**config.mk**
```make
export PLATFORM = asap7
export DESIGN_NAME = hwpe_stream_streamer_queue_mc
export DESIGN_NICKNAME = d
export VERILOG_FILES = /design/src/rtl/hwpe_stream_streamer_queue_mc.sv
export SDC_FILE = /design/constraint.sdc
export NUM_CORES = 1
export LEC_CHECK = 0
export BUFFER_PORTS_ARGS = -buffer_cell BUFx2_ASAP7_75t_R
export CAP_MARGIN = 20
export CELL_PAD_IN_SITES_DETAIL_PLACEMENT = 0
export CELL_PAD_IN_SITES_GLOBAL_PLACEMENT = 1
export CORE_MARGIN = 1
export CORE_UTILIZATION = 47
export CORNER = BC
export DETAILED_ROUTE_END_ITERATION = 10
export PLACE_DENSITY = 0.85
export SYNTH_ARGS = -nofsm -noshare
export SYNTH_HDL_FRONTEND = slang
export SYNTH_SLANG_ARGS = --single-unit
```
**constraint.sdc**
```tcl
# times in ps, capacitances in fF
create_clock -name clk_i -period 430 [get_ports clk_i]
set_input_delay 86 -clock clk_i [delete_from_list [all_inputs] [get_ports clk_i]]
set_output_delay 86 -clock clk_i [all_outputs]
set_load 10 [all_outputs]
```
**src/rtl/hwpe_stream_streamer_queue_mc.sv**
```systemverilog
// Purpose : per-channel ctrl/flags queues between a controller and its streamers, with
//           outstanding-credit accounting, idle detection and sticky underflow flag.
// Latency : one cycle through each FIFO (pushed at edge N, visible on pop side at N+1).
// Backpr. : push ready = FIFO not-full (ctrl side also gated by credit); never depends on pop ready.
// Ports   : clk_i/rst_i/clear_i; ctrl_* controller->queue; streamer_ctrl_* queue->streamer;
//           streamer_flags_* streamer->queue; flags_* queue->controller;
//           outstanding_o/idle_o/underflow_o per-channel status, channel c packed at slice c.

// Generic circular-buffer FIFO used for both directions of every channel.
module hwpe_stream_streamer_queue_mc_fifo #(
   parameter int unsigned WIDTH = 8,
   parameter int unsigned DEPTH = 2
) (
   input  logic             clk_i,
   input  logic             rst_i,
   input  logic             clear_i,
   input  logic [WIDTH-1:0] push_data_i,
   input  logic             push_valid_i,
   output logic             push_ready_o,
   output logic [WIDTH-1:0] pop_data_o,
   output logic             pop_valid_o,
   input  logic             pop_ready_i
);
   localparam int unsigned PW = (DEPTH > 1) ? $clog2(DEPTH) : 1;
   localparam int unsigned CW = $clog2(DEPTH + 1);

   logic [WIDTH-1:0] mem_q [DEPTH];
   logic [PW-1:0]    wr_q, wr_d, rd_q, rd_d;
   logic [CW-1:0]    cnt_q, cnt_d;
   logic             push_ok, pop_ok;

   assign push_ready_o = (cnt_q != CW'(DEPTH));
   assign pop_valid_o  = (cnt_q != '0);
   assign pop_data_o   = mem_q[rd_q];
   assign push_ok      = push_valid_i && push_ready_o;
   assign pop_ok       = pop_ready_i && pop_valid_o;

   always_comb begin
      wr_d  = wr_q;
      rd_d  = rd_q;
      cnt_d = cnt_q + CW'(push_ok) - CW'(pop_ok);
      if (push_ok) begin
         wr_d = (wr_q == PW'(DEPTH - 1)) ? '0 : wr_q + PW'(1);
      end
      if (pop_ok) begin
         rd_d = (rd_q == PW'(DEPTH - 1)) ? '0 : rd_q + PW'(1);
      end
   end

   always_ff @(posedge clk_i) begin
      if (rst_i || clear_i) begin
         wr_q  <= '0;
         rd_q  <= '0;
         cnt_q <= '0;
      end else begin
         wr_q  <= wr_d;
         rd_q  <= rd_d;
         cnt_q <= cnt_d;
      end
   end

   // Storage is not reset: entries are only observable while counted as valid.
   always_ff @(posedge clk_i) begin
      if (push_ok && !(rst_i || clear_i)) begin
         mem_q[wr_q] <= push_data_i;
      end
   end
endmodule

module hwpe_stream_streamer_queue_mc #(
   parameter int unsigned NB_CHANNELS     = 2,
   parameter int unsigned CTRL_WIDTH      = 64,
   parameter int unsigned FLAGS_WIDTH     = 32,
   parameter int unsigned FIFO_DEPTH      = 2,
   parameter int unsigned MAX_OUTSTANDING = 4,
   localparam int unsigned CNT_W          = $clog2(MAX_OUTSTANDING + 1)
) (
   input  logic                               clk_i,
   input  logic                               rst_i,
   input  logic                               clear_i,
   input  logic [NB_CHANNELS*CTRL_WIDTH-1:0]  ctrl_data_i,
   input  logic [NB_CHANNELS-1:0]             ctrl_valid_i,
   output logic [NB_CHANNELS-1:0]             ctrl_ready_o,
   output logic [NB_CHANNELS*CTRL_WIDTH-1:0]  streamer_ctrl_data_o,
   output logic [NB_CHANNELS-1:0]             streamer_ctrl_valid_o,
   input  logic [NB_CHANNELS-1:0]             streamer_ctrl_ready_i,
   input  logic [NB_CHANNELS*FLAGS_WIDTH-1:0] streamer_flags_data_i,
   input  logic [NB_CHANNELS-1:0]             streamer_flags_valid_i,
   output logic [NB_CHANNELS-1:0]             streamer_flags_ready_o,
   output logic [NB_CHANNELS*FLAGS_WIDTH-1:0] flags_data_o,
   output logic [NB_CHANNELS-1:0]             flags_valid_o,
   input  logic [NB_CHANNELS-1:0]             flags_ready_i,
   output logic [NB_CHANNELS*CNT_W-1:0]       outstanding_o,
   output logic [NB_CHANNELS-1:0]             idle_o,
   output logic [NB_CHANNELS-1:0]             underflow_o
);
   for (genvar c = 0; c < NB_CHANNELS; c++) begin : g_ch
      logic             ctrl_push_rdy;
      logic             credit_ok;
      logic             ctrl_xfer, flags_xfer;
      logic [CNT_W-1:0] out_q, out_d;
      logic             uf_q, uf_d;

      assign credit_ok       = (out_q < CNT_W'(MAX_OUTSTANDING));
      assign ctrl_ready_o[c] = ctrl_push_rdy && credit_ok;
      assign ctrl_xfer       = ctrl_valid_i[c] && ctrl_ready_o[c];
      assign flags_xfer      = flags_valid_o[c] && flags_ready_i[c];

      // Credit gating is applied on the push valid so the FIFO only sees accepted words.
      hwpe_stream_streamer_queue_mc_fifo #(
         .WIDTH (CTRL_WIDTH),
         .DEPTH (FIFO_DEPTH)
      ) i_ctrl_fifo (
         .clk_i        (clk_i),
         .rst_i        (rst_i),
         .clear_i      (clear_i),
         .push_data_i  (ctrl_data_i[c*CTRL_WIDTH +: CTRL_WIDTH]),
         .push_valid_i (ctrl_valid_i[c] && credit_ok),
         .push_ready_o (ctrl_push_rdy),
         .pop_data_o   (streamer_ctrl_data_o[c*CTRL_WIDTH +: CTRL_WIDTH]),
         .pop_valid_o  (streamer_ctrl_valid_o[c]),
         .pop_ready_i  (streamer_ctrl_ready_i[c])
      );

      hwpe_stream_streamer_queue_mc_fifo #(
         .WIDTH (FLAGS_WIDTH),
         .DEPTH (FIFO_DEPTH)
      ) i_flags_fifo (
         .clk_i        (clk_i),
         .rst_i        (rst_i),
         .clear_i      (clear_i),
         .push_data_i  (streamer_flags_data_i[c*FLAGS_WIDTH +: FLAGS_WIDTH]),
         .push_valid_i (streamer_flags_valid_i[c]),
         .push_ready_o (streamer_flags_ready_o[c]),
         .pop_data_o   (flags_data_o[c*FLAGS_WIDTH +: FLAGS_WIDTH]),
         .pop_valid_o  (flags_valid_o[c]),
         .pop_ready_i  (flags_ready_i[c])
      );

      // A flags word delivered with no credit outstanding is a protocol error: it is
      // still delivered, the counter saturates at zero and the error is made sticky.
      always_comb begin
         out_d = out_q;
         uf_d  = uf_q;
         if (flags_xfer && (out_q == '0)) begin
            uf_d = 1'b1;
         end
         if (ctrl_xfer && !flags_xfer) begin
            out_d = out_q + CNT_W'(1);
         end else if (flags_xfer && !ctrl_xfer && (out_q != '0)) begin
            out_d = out_q - CNT_W'(1);
         end
      end

      always_ff @(posedge clk_i) begin
         if (rst_i || clear_i) begin
            out_q <= '0;
            uf_q  <= 1'b0;
         end else begin
            out_q <= out_d;
            uf_q  <= uf_d;
         end
      end

      assign outstanding_o[c*CNT_W +: CNT_W] = out_q;
      assign underflow_o[c]                  = uf_q;
      assign idle_o[c] = (out_q == '0) && !streamer_ctrl_valid_o[c] && !flags_valid_o[c];
   end
endmodule
```
## Yosys cells after proc, flatten, opt, wreduce, memory -nomap -nowiden

Memories as Yosys holds them, arrays and structs flattened. A register that Yosys moved wholly into a read port is not among the register bits.
Index checks and enable logic that the tools add are counted.

- $add $sub $neg: 20
- $lt $le $gt $ge: 2
- Eq/ne operators: 4
- Muxes and demuxes: 28
- Reductions and logical operators: 50

Operator list:

| cell | number |
|---|---|
| logical AND 1 bit | 30 |
| two-way mux 1 bit | 24 |
| two-way mux 3 bit | 4 |
| nonzero test 2 bit | 6 |
| zero test 1 bit | 9 |
| adder 1 bit, second input constant | 8 |
| adder 2 x 1 -> 2 bit | 4 |
| != test 2 bit, second input constant | 4 |
| subtractor 2 x 1 -> 2 bit | 4 |
| adder 3 x 1 -> 3 bit, second input constant | 2 |
| zero test 3 bit | 2 |
| < comparator 3 bit, second input constant | 2 |
| nonzero test 3 bit | 2 |
| subtractor 3 x 1 -> 3 bit, second input constant | 2 |
| logical OR 1 bit | 1 |

- Flip-flop bits (word level): 24
- RAM bits: 384
- Output and inout bits: 210
- Memories kept: 4

Memories:

| memory | depth | width | rd ports | clocked after Yosys merged registers in | write ports | line | text |
|---|---|---|---|---|---|---|---|
| g_ch[0].i_ctrl_fifo.mem_q | 2 | 64 | 1 | 1 | 1 | 27 | `logic [WIDTH-1:0] mem_q [DEPTH];` |
| g_ch[1].i_ctrl_fifo.mem_q | 2 | 64 | 1 | 1 | 1 | 27 |  |
| g_ch[0].i_flags_fifo.mem_q | 2 | 32 | 1 | 1 | 1 | 27 |  |
| g_ch[1].i_flags_fifo.mem_q | 2 | 32 | 1 | 1 | 1 | 27 |  |

## Longest topological paths before layout

Gate-level depths: netlist (run 1).

- Depth after elaboration: 8
- Gate-level depth with buffers: 8
- Depth with buffers taken out: 7

## Modules after synthesis

From an unflattened synthesis (run 1), not the netlist that was laid out.

- Cell total of the unflattened synthesis: 2158
- Area total of the unflattened synthesis: 277.822 µm²

Modules (own cells, without submodules):

| module | instances | cells an instance | area an instance (µm²) | seq. area each (µm²) |
|---|---|---|---|---|
| hwpe_stream_streamer_queue_mc_fifo (g_ch[0].i_ctrl_fifo ...) | 2 | 663 | 87.772 | 38.783 |
| hwpe_stream_streamer_queue_mc_fifo (g_ch[0].i_flags_fifo ...) | 2 | 381 | 46.991 | 20.120 |
| hwpe_stream_streamer_queue_mc | 1 | 70 | 8.296 | 2.333 |

## Worst setup path after synthesis (run 1)

OpenSTA, ideal clock, no wires.

- Kind: input -> register
- Start point: in ctrl_valid_i[0]
- End point: reg g_ch[0].out_q[2]
- Data arrival time: 234.4 ps
- Required time: 423.0 ps
- Path slack: 188.6 ps
- Cell stages on the path: 7
- Buffers on the path: 1
- Cell sequence: OA211x2 BUFx6f NAND2x1 FAx1 AND2x2 AO32x1 OA21x2

- Longest elaborated chain between the ends: 5
- Elaborated cells between the ends (all ways): 7

Ends and longest elaborated chain:

| what | line | text |
|---|---|---|
| from (decl) | 82 | `input logic [NB_CHANNELS-1:0] ctrl_valid_i,` |
| logical AND 1 bit * | 106 | `assign ctrl_xfer = ctrl_valid_i[c] && ctrl_ready_o[c];` |
| zero test 1 bit | 150 | `end else if (flags_xfer && !ctrl_xfer && (out_q != '0)) begin` |
| logical AND 1 bit (2 in series) | 150 |  |
| nonzero test 2 bit (no line) | -- |  |
| to (signal assigned) | 160 | `out_q <= out_d;` |
| to (decl) | 101 | `logic [CNT_W-1:0] out_q, out_d;` |

Mark *: on every way between the ends. The rest lies on a longest branch, timed or not.
A chain may end at the register's enable or synchronous reset.

==> run_results.csv, run 1 <==
group,metric,value,unit
final_layout,utilization,53.2,%
job,drv_cap,0,
logic_synthesis,synth_area_per_cell,0.130,um2
hold_path,min_to,"g_ch[1].i_flags_fifo.mem_q[0][20]$_DFFE_PP_",
floorplanning,core_area,558,um2
floorplanning,dieWidth,25.8,um
route,drt-wirelength-per-cell,1.98,um
logic_synthesis,yosys.area_share.simple,21.2,%
placed_design,dpl-instance-area,288,um2
global_route,track_usage,8.86,%
clock_network,cts_hold_buf,0,
worst_setup_path,rr_worst_depth,5,
final_layout,layout.cells.non_filler,2547,
sta,finalCriticalPeriod,376,ps
worst_setup_path,reg2reg_to,"g_ch[1].i_ctrl_fifo.mem_q[0][48]$_DFFE_PP_",
floorplanning,rows,87,
clock_network,cts_setup_buffers,0,
logic_synthesis,yosys.area_share.adder,0.153,%
placed_design,gp_congestion,0.554,
clock_network,cts_buffers,22,
worst_setup_path,worstSetupEndpointType,"output port",
sta,tns,0,ps
clock_network,cts.sinks,412,
clock_network,clock_latency,72,ps
final_layout,layout_commonest_cell,"BUFx2",
final_layout,drive_gt1_share,40.1,%
final_layout,n_antenna_cell,0,
sta,slew_viol_final,0,
worst_setup_path,critPathArrivalTime,290,ps
placed_design,portBuffers,412,
power_and_ir_drop,leakage,176,nW
final_layout,layout_common_cells,"415 x BUFx2, 408 x DFFHQNx1, 387 x NOR2x1",
route,ant_nets,0,
hold_path,min_from,"streamer_flags_data_i[52]",
sta,worst_pin_slew,212,ps
worst_setup_path,r2r_start,"g_ch[1].i_ctrl_fifo.cnt_q[0]$_SDFF_PP0_",
worst_setup_path,worstSetupPathType,"flip-flop to output port",
power_and_ir_drop,peakVddDrop,5590,uV
hold_path,hold_class,"primary input to flip-flop",
logic_synthesis,synth_seq_cells,412,
sta,hold_slack,26.2,ps
logic_synthesis,yosysSeqAreaShare,45.1,%
route,wl,5.04,mm
sta,fmax,2.66,GHz
global_route,grt.m2_usage,20.3,%
logic_synthesis,synth_compound_area_share,23.0,%
clock_network,ctsResizeCount,0,
floorplanning,io_pins,413,
logic_synthesis,ys_types,28,
power_and_ir_drop,power,5.24,mW
global_route,grt_pass1_vias,15900,
placed_design,dp.cells,2510,
clock_network,cts_root_buf,"BUFx8",
floorplanning,fp.dieArea,666,um2
clock_network,ctsLongestPathBuffers,3,
logic_synthesis,syn_nets,2250,
floorplanning,chipHeight,25.8,um
logic_synthesis,synth_cells,2045,
sta,fin_skew,7.62,ps
sta,setup_viol,0,
logic_synthesis,synth_comb_area_leader,"compound AO/OA/AOI/OAI gates",
global_route,grt_pass1_wl,7.90,mm
global_route,overflow,0,
clock_network,clk_pin_slew,17,ps
worst_setup_path,crit_required,344,ps
route,dr.pass1.iters,4,
global_route,grt.busiest_layer,"M2",
logic_synthesis,synth_xor_area_share,0.481,%
sta,slew_headroom,33.7,%
final_layout,fillers,2865,
power_and_ir_drop,power_density,17600,mW/mm2
logic_synthesis,ys_warn_count,1,
global_route,use_m3,16.0,%
sta,fin_ws,54.1,ps
hold_path,whs_path_depth,2,
final_layout,nets,2565,
clock_network,cts_tree,"built",
logic_synthesis,syn_area,266,um2
route,vias,16900,
sta,fin_crit_sh,87.4,%
sta,hold_violations,0,
final_layout,area_growth,11.4,%
route,drc_errors,0,
sta,rsz0062_at_grt,"false",
floorplanning,initial_utilization,47.7,%
route,dr.first_iter.drc_count,302,
worst_setup_path,worst-path-max-fanout,68,
placed_design,dp_slack,130,ps
global_route,grt_max_degree,73,
placed_design,dpl.hpwl,3.71,mm
worst_setup_path,worst_setup_path_start_kind,"flip-flop",
worst_setup_path,r2r_slack,149,ps
outcome,status,"finished clean",
global_route,use_m4,4.11,%
final_layout,postLayoutCellArea,297,um2
clock_network,h-tree-depth,1,
route,drt-vias-per-instance,6.64,
-- power breakdown --
group | leakage [nW] | internal (mW) | switching (mW) | total (mW)
Combinational | 104 | 0.846 | 0.984 | 1.83
Sequential | 63.1 | 2.03 | 0.277 | 2.31
Clock | 9.19 | 0.589 | 0.510 | 1.10
-- worst max-delay path, stage by stage, from the launching register on --
cell	delay [ps]
DFFHQNx3	71
BUFx6f	34
NAND2x1	24
OA21x2	19
BUFx2	26
-- synthesized netlist by cell type (all sizes together) --
cell	n	area (um2)
AND2	14	1.22
FA	2	0.408
AOI21	8	0.933
AND3	16	1.87
XNOR2	6	0.962
AND5	2	0.233
INV	218	9.54
AOI211	2	0.350
OR2	3	0.262
NOR2	387	33.9
OA211	4	0.467
XOR2	2	0.321
OAI21	4	0.467
DFFHQN	412	120
OR3	8	0.700
OA21	214	21.8
AO32	2	0.233
NAND2	204	17.8
AO21	386	37.0
OR4	2	0.204
BUF	145	17.2
AND4	4	0.408
-- cell families after synthesis --
kind of cell | count (synthesis)
buffers and inverters | 363
and+or+nand+nor | 640
DFF | 412
xor gates and xnor gates | 8
AOI/OAI and AO/OA | 620
adders and majority gates | 2
-- per-layer routing --
metal	up-vias	part of all wire (%)	wire length (um)
M2	8741	40	2020
M3	850	42	2130
M6	0	0	0
M7	-	0	0
M4	247	12	593
M5	0	6.0	304
M1	7081	-	-
-- worst max-delay path by stage --
| stage | start | depth (start not counted) | end | slack, ps |
|---|---|---|---|---|
| after detailed placement | rst_i | 7 | g_ch[1].i_ctrl_fifo.mem_q[0][51]$_DFFE_PP_ | 130 |
| after global routing | flip-flop | 4 | streamer_ctrl_data_o[120] | 49 |
| after CTS | flip-flop | 4 | streamer_ctrl_data_o[30] | 61 |
| final | flip-flop | 4 | streamer_ctrl_data_o[120] | 54 |
| after global placement | rst_i | 7 | g_ch[1].i_ctrl_fifo.mem_q[0][57]$_DFFE_PP_ | 130 |
| after floorplan | ctrl_valid_i[0] | 7 | g_ch[0].out_q[2]$_SDFFE_PP0P_ | 189 |
-- area by class of cell --
| type | instances | area [um2] | area share (%) |
|---|---|---|---|
| clock buffer | 32 | 8.85 | 2.98 |
| clock inverter | 5 | 0.496 | 0.167 |
| inverter | 218 | 9.54 | 3.21 |
| multi-input combinational | 1270 | 120 | 40.3 |
| sequential | 412 | 120 | 40.5 |
| tap | 174 | 5.07 | 1.71 |
| timing repair buffer | 436 | 33.1 | 11.1 |
-- state kept, by name, indices dropped and copies added, names as in the netlist, named ones only --
signal and flops:
g_ch.i_ctrl_fifo.mem_q 256, g_ch.i_flags_fifo.rd_q 2, g_ch.i_ctrl_fifo.rd_q 2, g_ch.uf_q 2, g_ch.i_flags_fifo.wr_q 2, g_ch.out_q 6, g_ch.i_flags_fifo.mem_q 128, g_ch.i_flags_fifo.cnt_q 4
g_ch.i_ctrl_fifo.wr_q 2, g_ch.i_ctrl_fifo.cnt_q 4
Power figures use the tool's default switching activity.
==> inputs of run 2 (changes only) <==
--- a/config.mk
+++ b/config.mk
@@ -5,6 +5,7 @@
 export SDC_FILE = /design/constraint.sdc
 export NUM_CORES = 1
 export LEC_CHECK = 0
+export ABC_AREA = 1
 export BUFFER_PORTS_ARGS = -buffer_cell BUFx2_ASAP7_75t_R
 export CAP_MARGIN = 20
 export CELL_PAD_IN_SITES_DETAIL_PLACEMENT = 0
==> run_results.csv, run 2 <==
group,metric,value,unit
worst_setup_path,critPathArrivalTime,282,ps
global_route,use_m4,4.35,%
sta,slew_viol_final,0,
logic_synthesis,synth_cells,2048,
sta,tns,0,ps
clock_network,h-tree-depth,1,
sta,setup_viol,0,
route,dr.pass1.iters,4,
route,vias,16700,
global_route,grt_pass1_vias,15900,
worst_setup_path,worstSetupPathType,"flip-flop to output port",
logic_synthesis,synth-async-reset-ratio,0,%
sta,fin_skew,7.70,ps
route,dr.first_iter.drc_count,328,
worst_setup_path,r2r_slack,144,ps
hold_path,whs_path_depth,2,
logic_synthesis,synth_top_area_share,45.7,%
hold_path,min_from,"streamer_flags_data_i[25]",
final_layout,largest_register_ff_count,256,
clock_network,ctsLongestPathBuffers,3,
route,m2_length,1.99,mm
route,drt-wirelength-per-cell,1.97,um
sta,hold_slack,25.8,ps
logic_synthesis,synth_seq_cells,412,
worst_setup_path,worst-path-max-fanout,44,
logic_synthesis,yosysSeqAreaShare,45.7,%
power_and_ir_drop,power,4.91,mW
worst_setup_path,reg2reg_to,"g_ch[1].i_ctrl_fifo.mem_q[1][53]$_DFFE_PP_",
route,drc_errors,0,
global_route,use_m3,16.8,%
sta,fmax,2.72,GHz
global_route,overflow,0,
route,ant_nets,0,
final_layout,nets,2570,
clock_network,cts_tree,"built",
clock_network,clock_latency,71,ps
power_and_ir_drop,power_density,16600,mW/mm2
worst_setup_path,crit_required,344,ps
logic_synthesis,synth.area.top_cells,"DFFHQNx1 46%, NOR2x1 13%, AO21x1 12%",
logic_synthesis,ys_warn_count,1,
final_layout,utilization,53.2,%
sta,fin_crit_sh,85.6,%
global_route,grt_pass1_wl,7.98,mm
logic_synthesis,syn_area,263,um2
final_layout,reg.largest.list,"g_ch.i_ctrl_fifo.mem_q (256), g_ch.i_flags_fifo.mem_q (128), g_ch.out_q (6)",
route,wl,5.02,mm
logic_synthesis,syn_nets,2253,
worst_setup_path,worstSetupEndpointType,"output port",
floorplanning,dieWidth,25.7,um
route,wl_m3,2.17,mm
global_route,grt.m2_usage,20.2,%
global_route,track_usage,9.03,%
floorplanning,rows,87,
sta,finalCriticalPeriod,368,ps
clock_network,cts_setup_buffers,0,
sta,rsz0062_at_grt,"false",
power_and_ir_drop,peakVddDrop,4580,uV
clock_network,cts_hold_buf,0,
placed_design,portBuffers,412,
sta,hold_violations,0,
placed_design,dpl.hpwl,3.68,mm
final_layout,layout_commonest_cell,"BUFx2",
logic_synthesis,yosysTopAreaCell,"DFFHQNx1",
hold_path,hold_class,"primary input to flip-flop",
hold_path,min_to,"g_ch[0].i_flags_fifo.mem_q[0][25]$_DFFE_PP_",
worst_setup_path,worst_setup_path_start_kind,"flip-flop",
power_and_ir_drop,leakage,174,nW
worst_setup_path,rr_worst_depth,7,
global_route,grt_max_degree,129,
final_layout,drive_gt1_share,31.0,%
final_layout,n_antenna_cell,0,
route,wl_m4,580,um
floorplanning,io_pins,413,
clock_network,cts_root_buf,"BUFx8",
placed_design,gp_congestion,0.564,
worst_setup_path,r2r_start,"g_ch[1].i_ctrl_fifo.cnt_q[0]$_SDFF_PP0_",
logic_synthesis,synth_area_per_cell,0.128,um2
final_layout,area_growth,12.2,%
logic_synthesis,yosysMostFrequentCell,"DFFHQNx1",
clock_network,cts_buffers,22,
sta,worst_pin_slew,267,ps
outcome,status,"finished clean",
job,drv_cap,0,
clock_network,ctsResizeCount,0,
clock_network,cts.sinks,412,
logic_synthesis,synthTopCellsByCount,"412 x DFFHQNx1, 394 x NOR2x1, 372 x AO21x1, 219 x INVx1, 207 x OA21x2",
floorplanning,chipHeight,25.7,um
floorplanning,initial_utilization,47.4,%
floorplanning,core_area,554,um2
route,drt-vias-per-instance,6.55,
clock_network,clk_pin_slew,15,ps
floorplanning,fp.dieArea,658,um2
logic_synthesis,yosys_most_used_dff,"DFFHQNx1",
sta,slew_headroom,16.4,%
global_route,grt.busiest_layer,"M2",
final_layout,layout_common_cells,"416 x BUFx2, 408 x DFFHQNx1, 394 x NOR2x1",
logic_synthesis,ys_types,28,
final_layout,top_register,"g_ch.i_ctrl_fifo.mem_q",
[run 2: routing by layer]
layer | vias to the layer above | part of all wire (%)
M1 | 7076 | -
M2 | 8622 | 40
M3 | 770 | 43
M4 | 271 | 12
M5 | 2 | 5.6
M6 | 0 | 0
M7 | - | 0
[run 2: final cells by class]
cell class              instances  area, um2
clock buffers                  35       8.72
clock inverters                 4      0.335
fillers                      2849        259
inverters                     224       9.91
multi-input cells            1273        118
flip-flops and latches        412        120
well taps                     174       5.07
repair buffers                432       32.8
[run 2: worst max path at each step]
stage	cells past startpoint	slack, ps	endpoint	from
floorplan	4	207	flags_data_o[10]	flip-flop
global placement	8	139	g_ch[1].i_ctrl_fifo.mem_q[1][43]$_DFFE_PP_	rst_i
detailed placement	8	137	g_ch[1].i_ctrl_fifo.mem_q[1][47]$_DFFE_PP_	rst_i
CTS	4	61	streamer_ctrl_data_o[43]	flip-flop
global route	4	52	streamer_ctrl_data_o[53]	flip-flop
finish	4	62	streamer_ctrl_data_o[55]	flip-flop
[run 2: worst max-delay path, cell delays in order (launching register included)]
cell      delay [ps]
DFFHQNx3          77
BUFx3             54
NOR2x1            16
AO21x1            19
BUFx2             26
[run 2: power by group]
group	internal (mW)	switching, mW
registers	1.96	0.247
logic	0.686	0.949
clock network	0.565	0.503
total	3.21	1.70
[run 2: cell families after synthesis]
logic type               after synthesis  share of synthesized area (%)
XOR/XNOR                               2                          0.122
AO/OA/AOI/OAI                        630                           22.6
AND/OR/NAND/NOR                      639                           21.9
adder cells (fa/ha/maj)                2                          0.155
buffers and inverters                363                           9.52
flip-flops                           412                           45.7
[run 2: metrics by stage]
stage / setup slack, ps / std cells / cell area, um2
2_1_floorplan: 207 / 2048 / 263
3_3_place_gp: 139 / 2515 / 286
3_5_place_dp: 137 / 2515 / 286
4_1_cts: 61.0 / 2554 / 295
5_1_grt: 52.1 / 2554 / 295
6_report: 61.9 / 2554 / 295
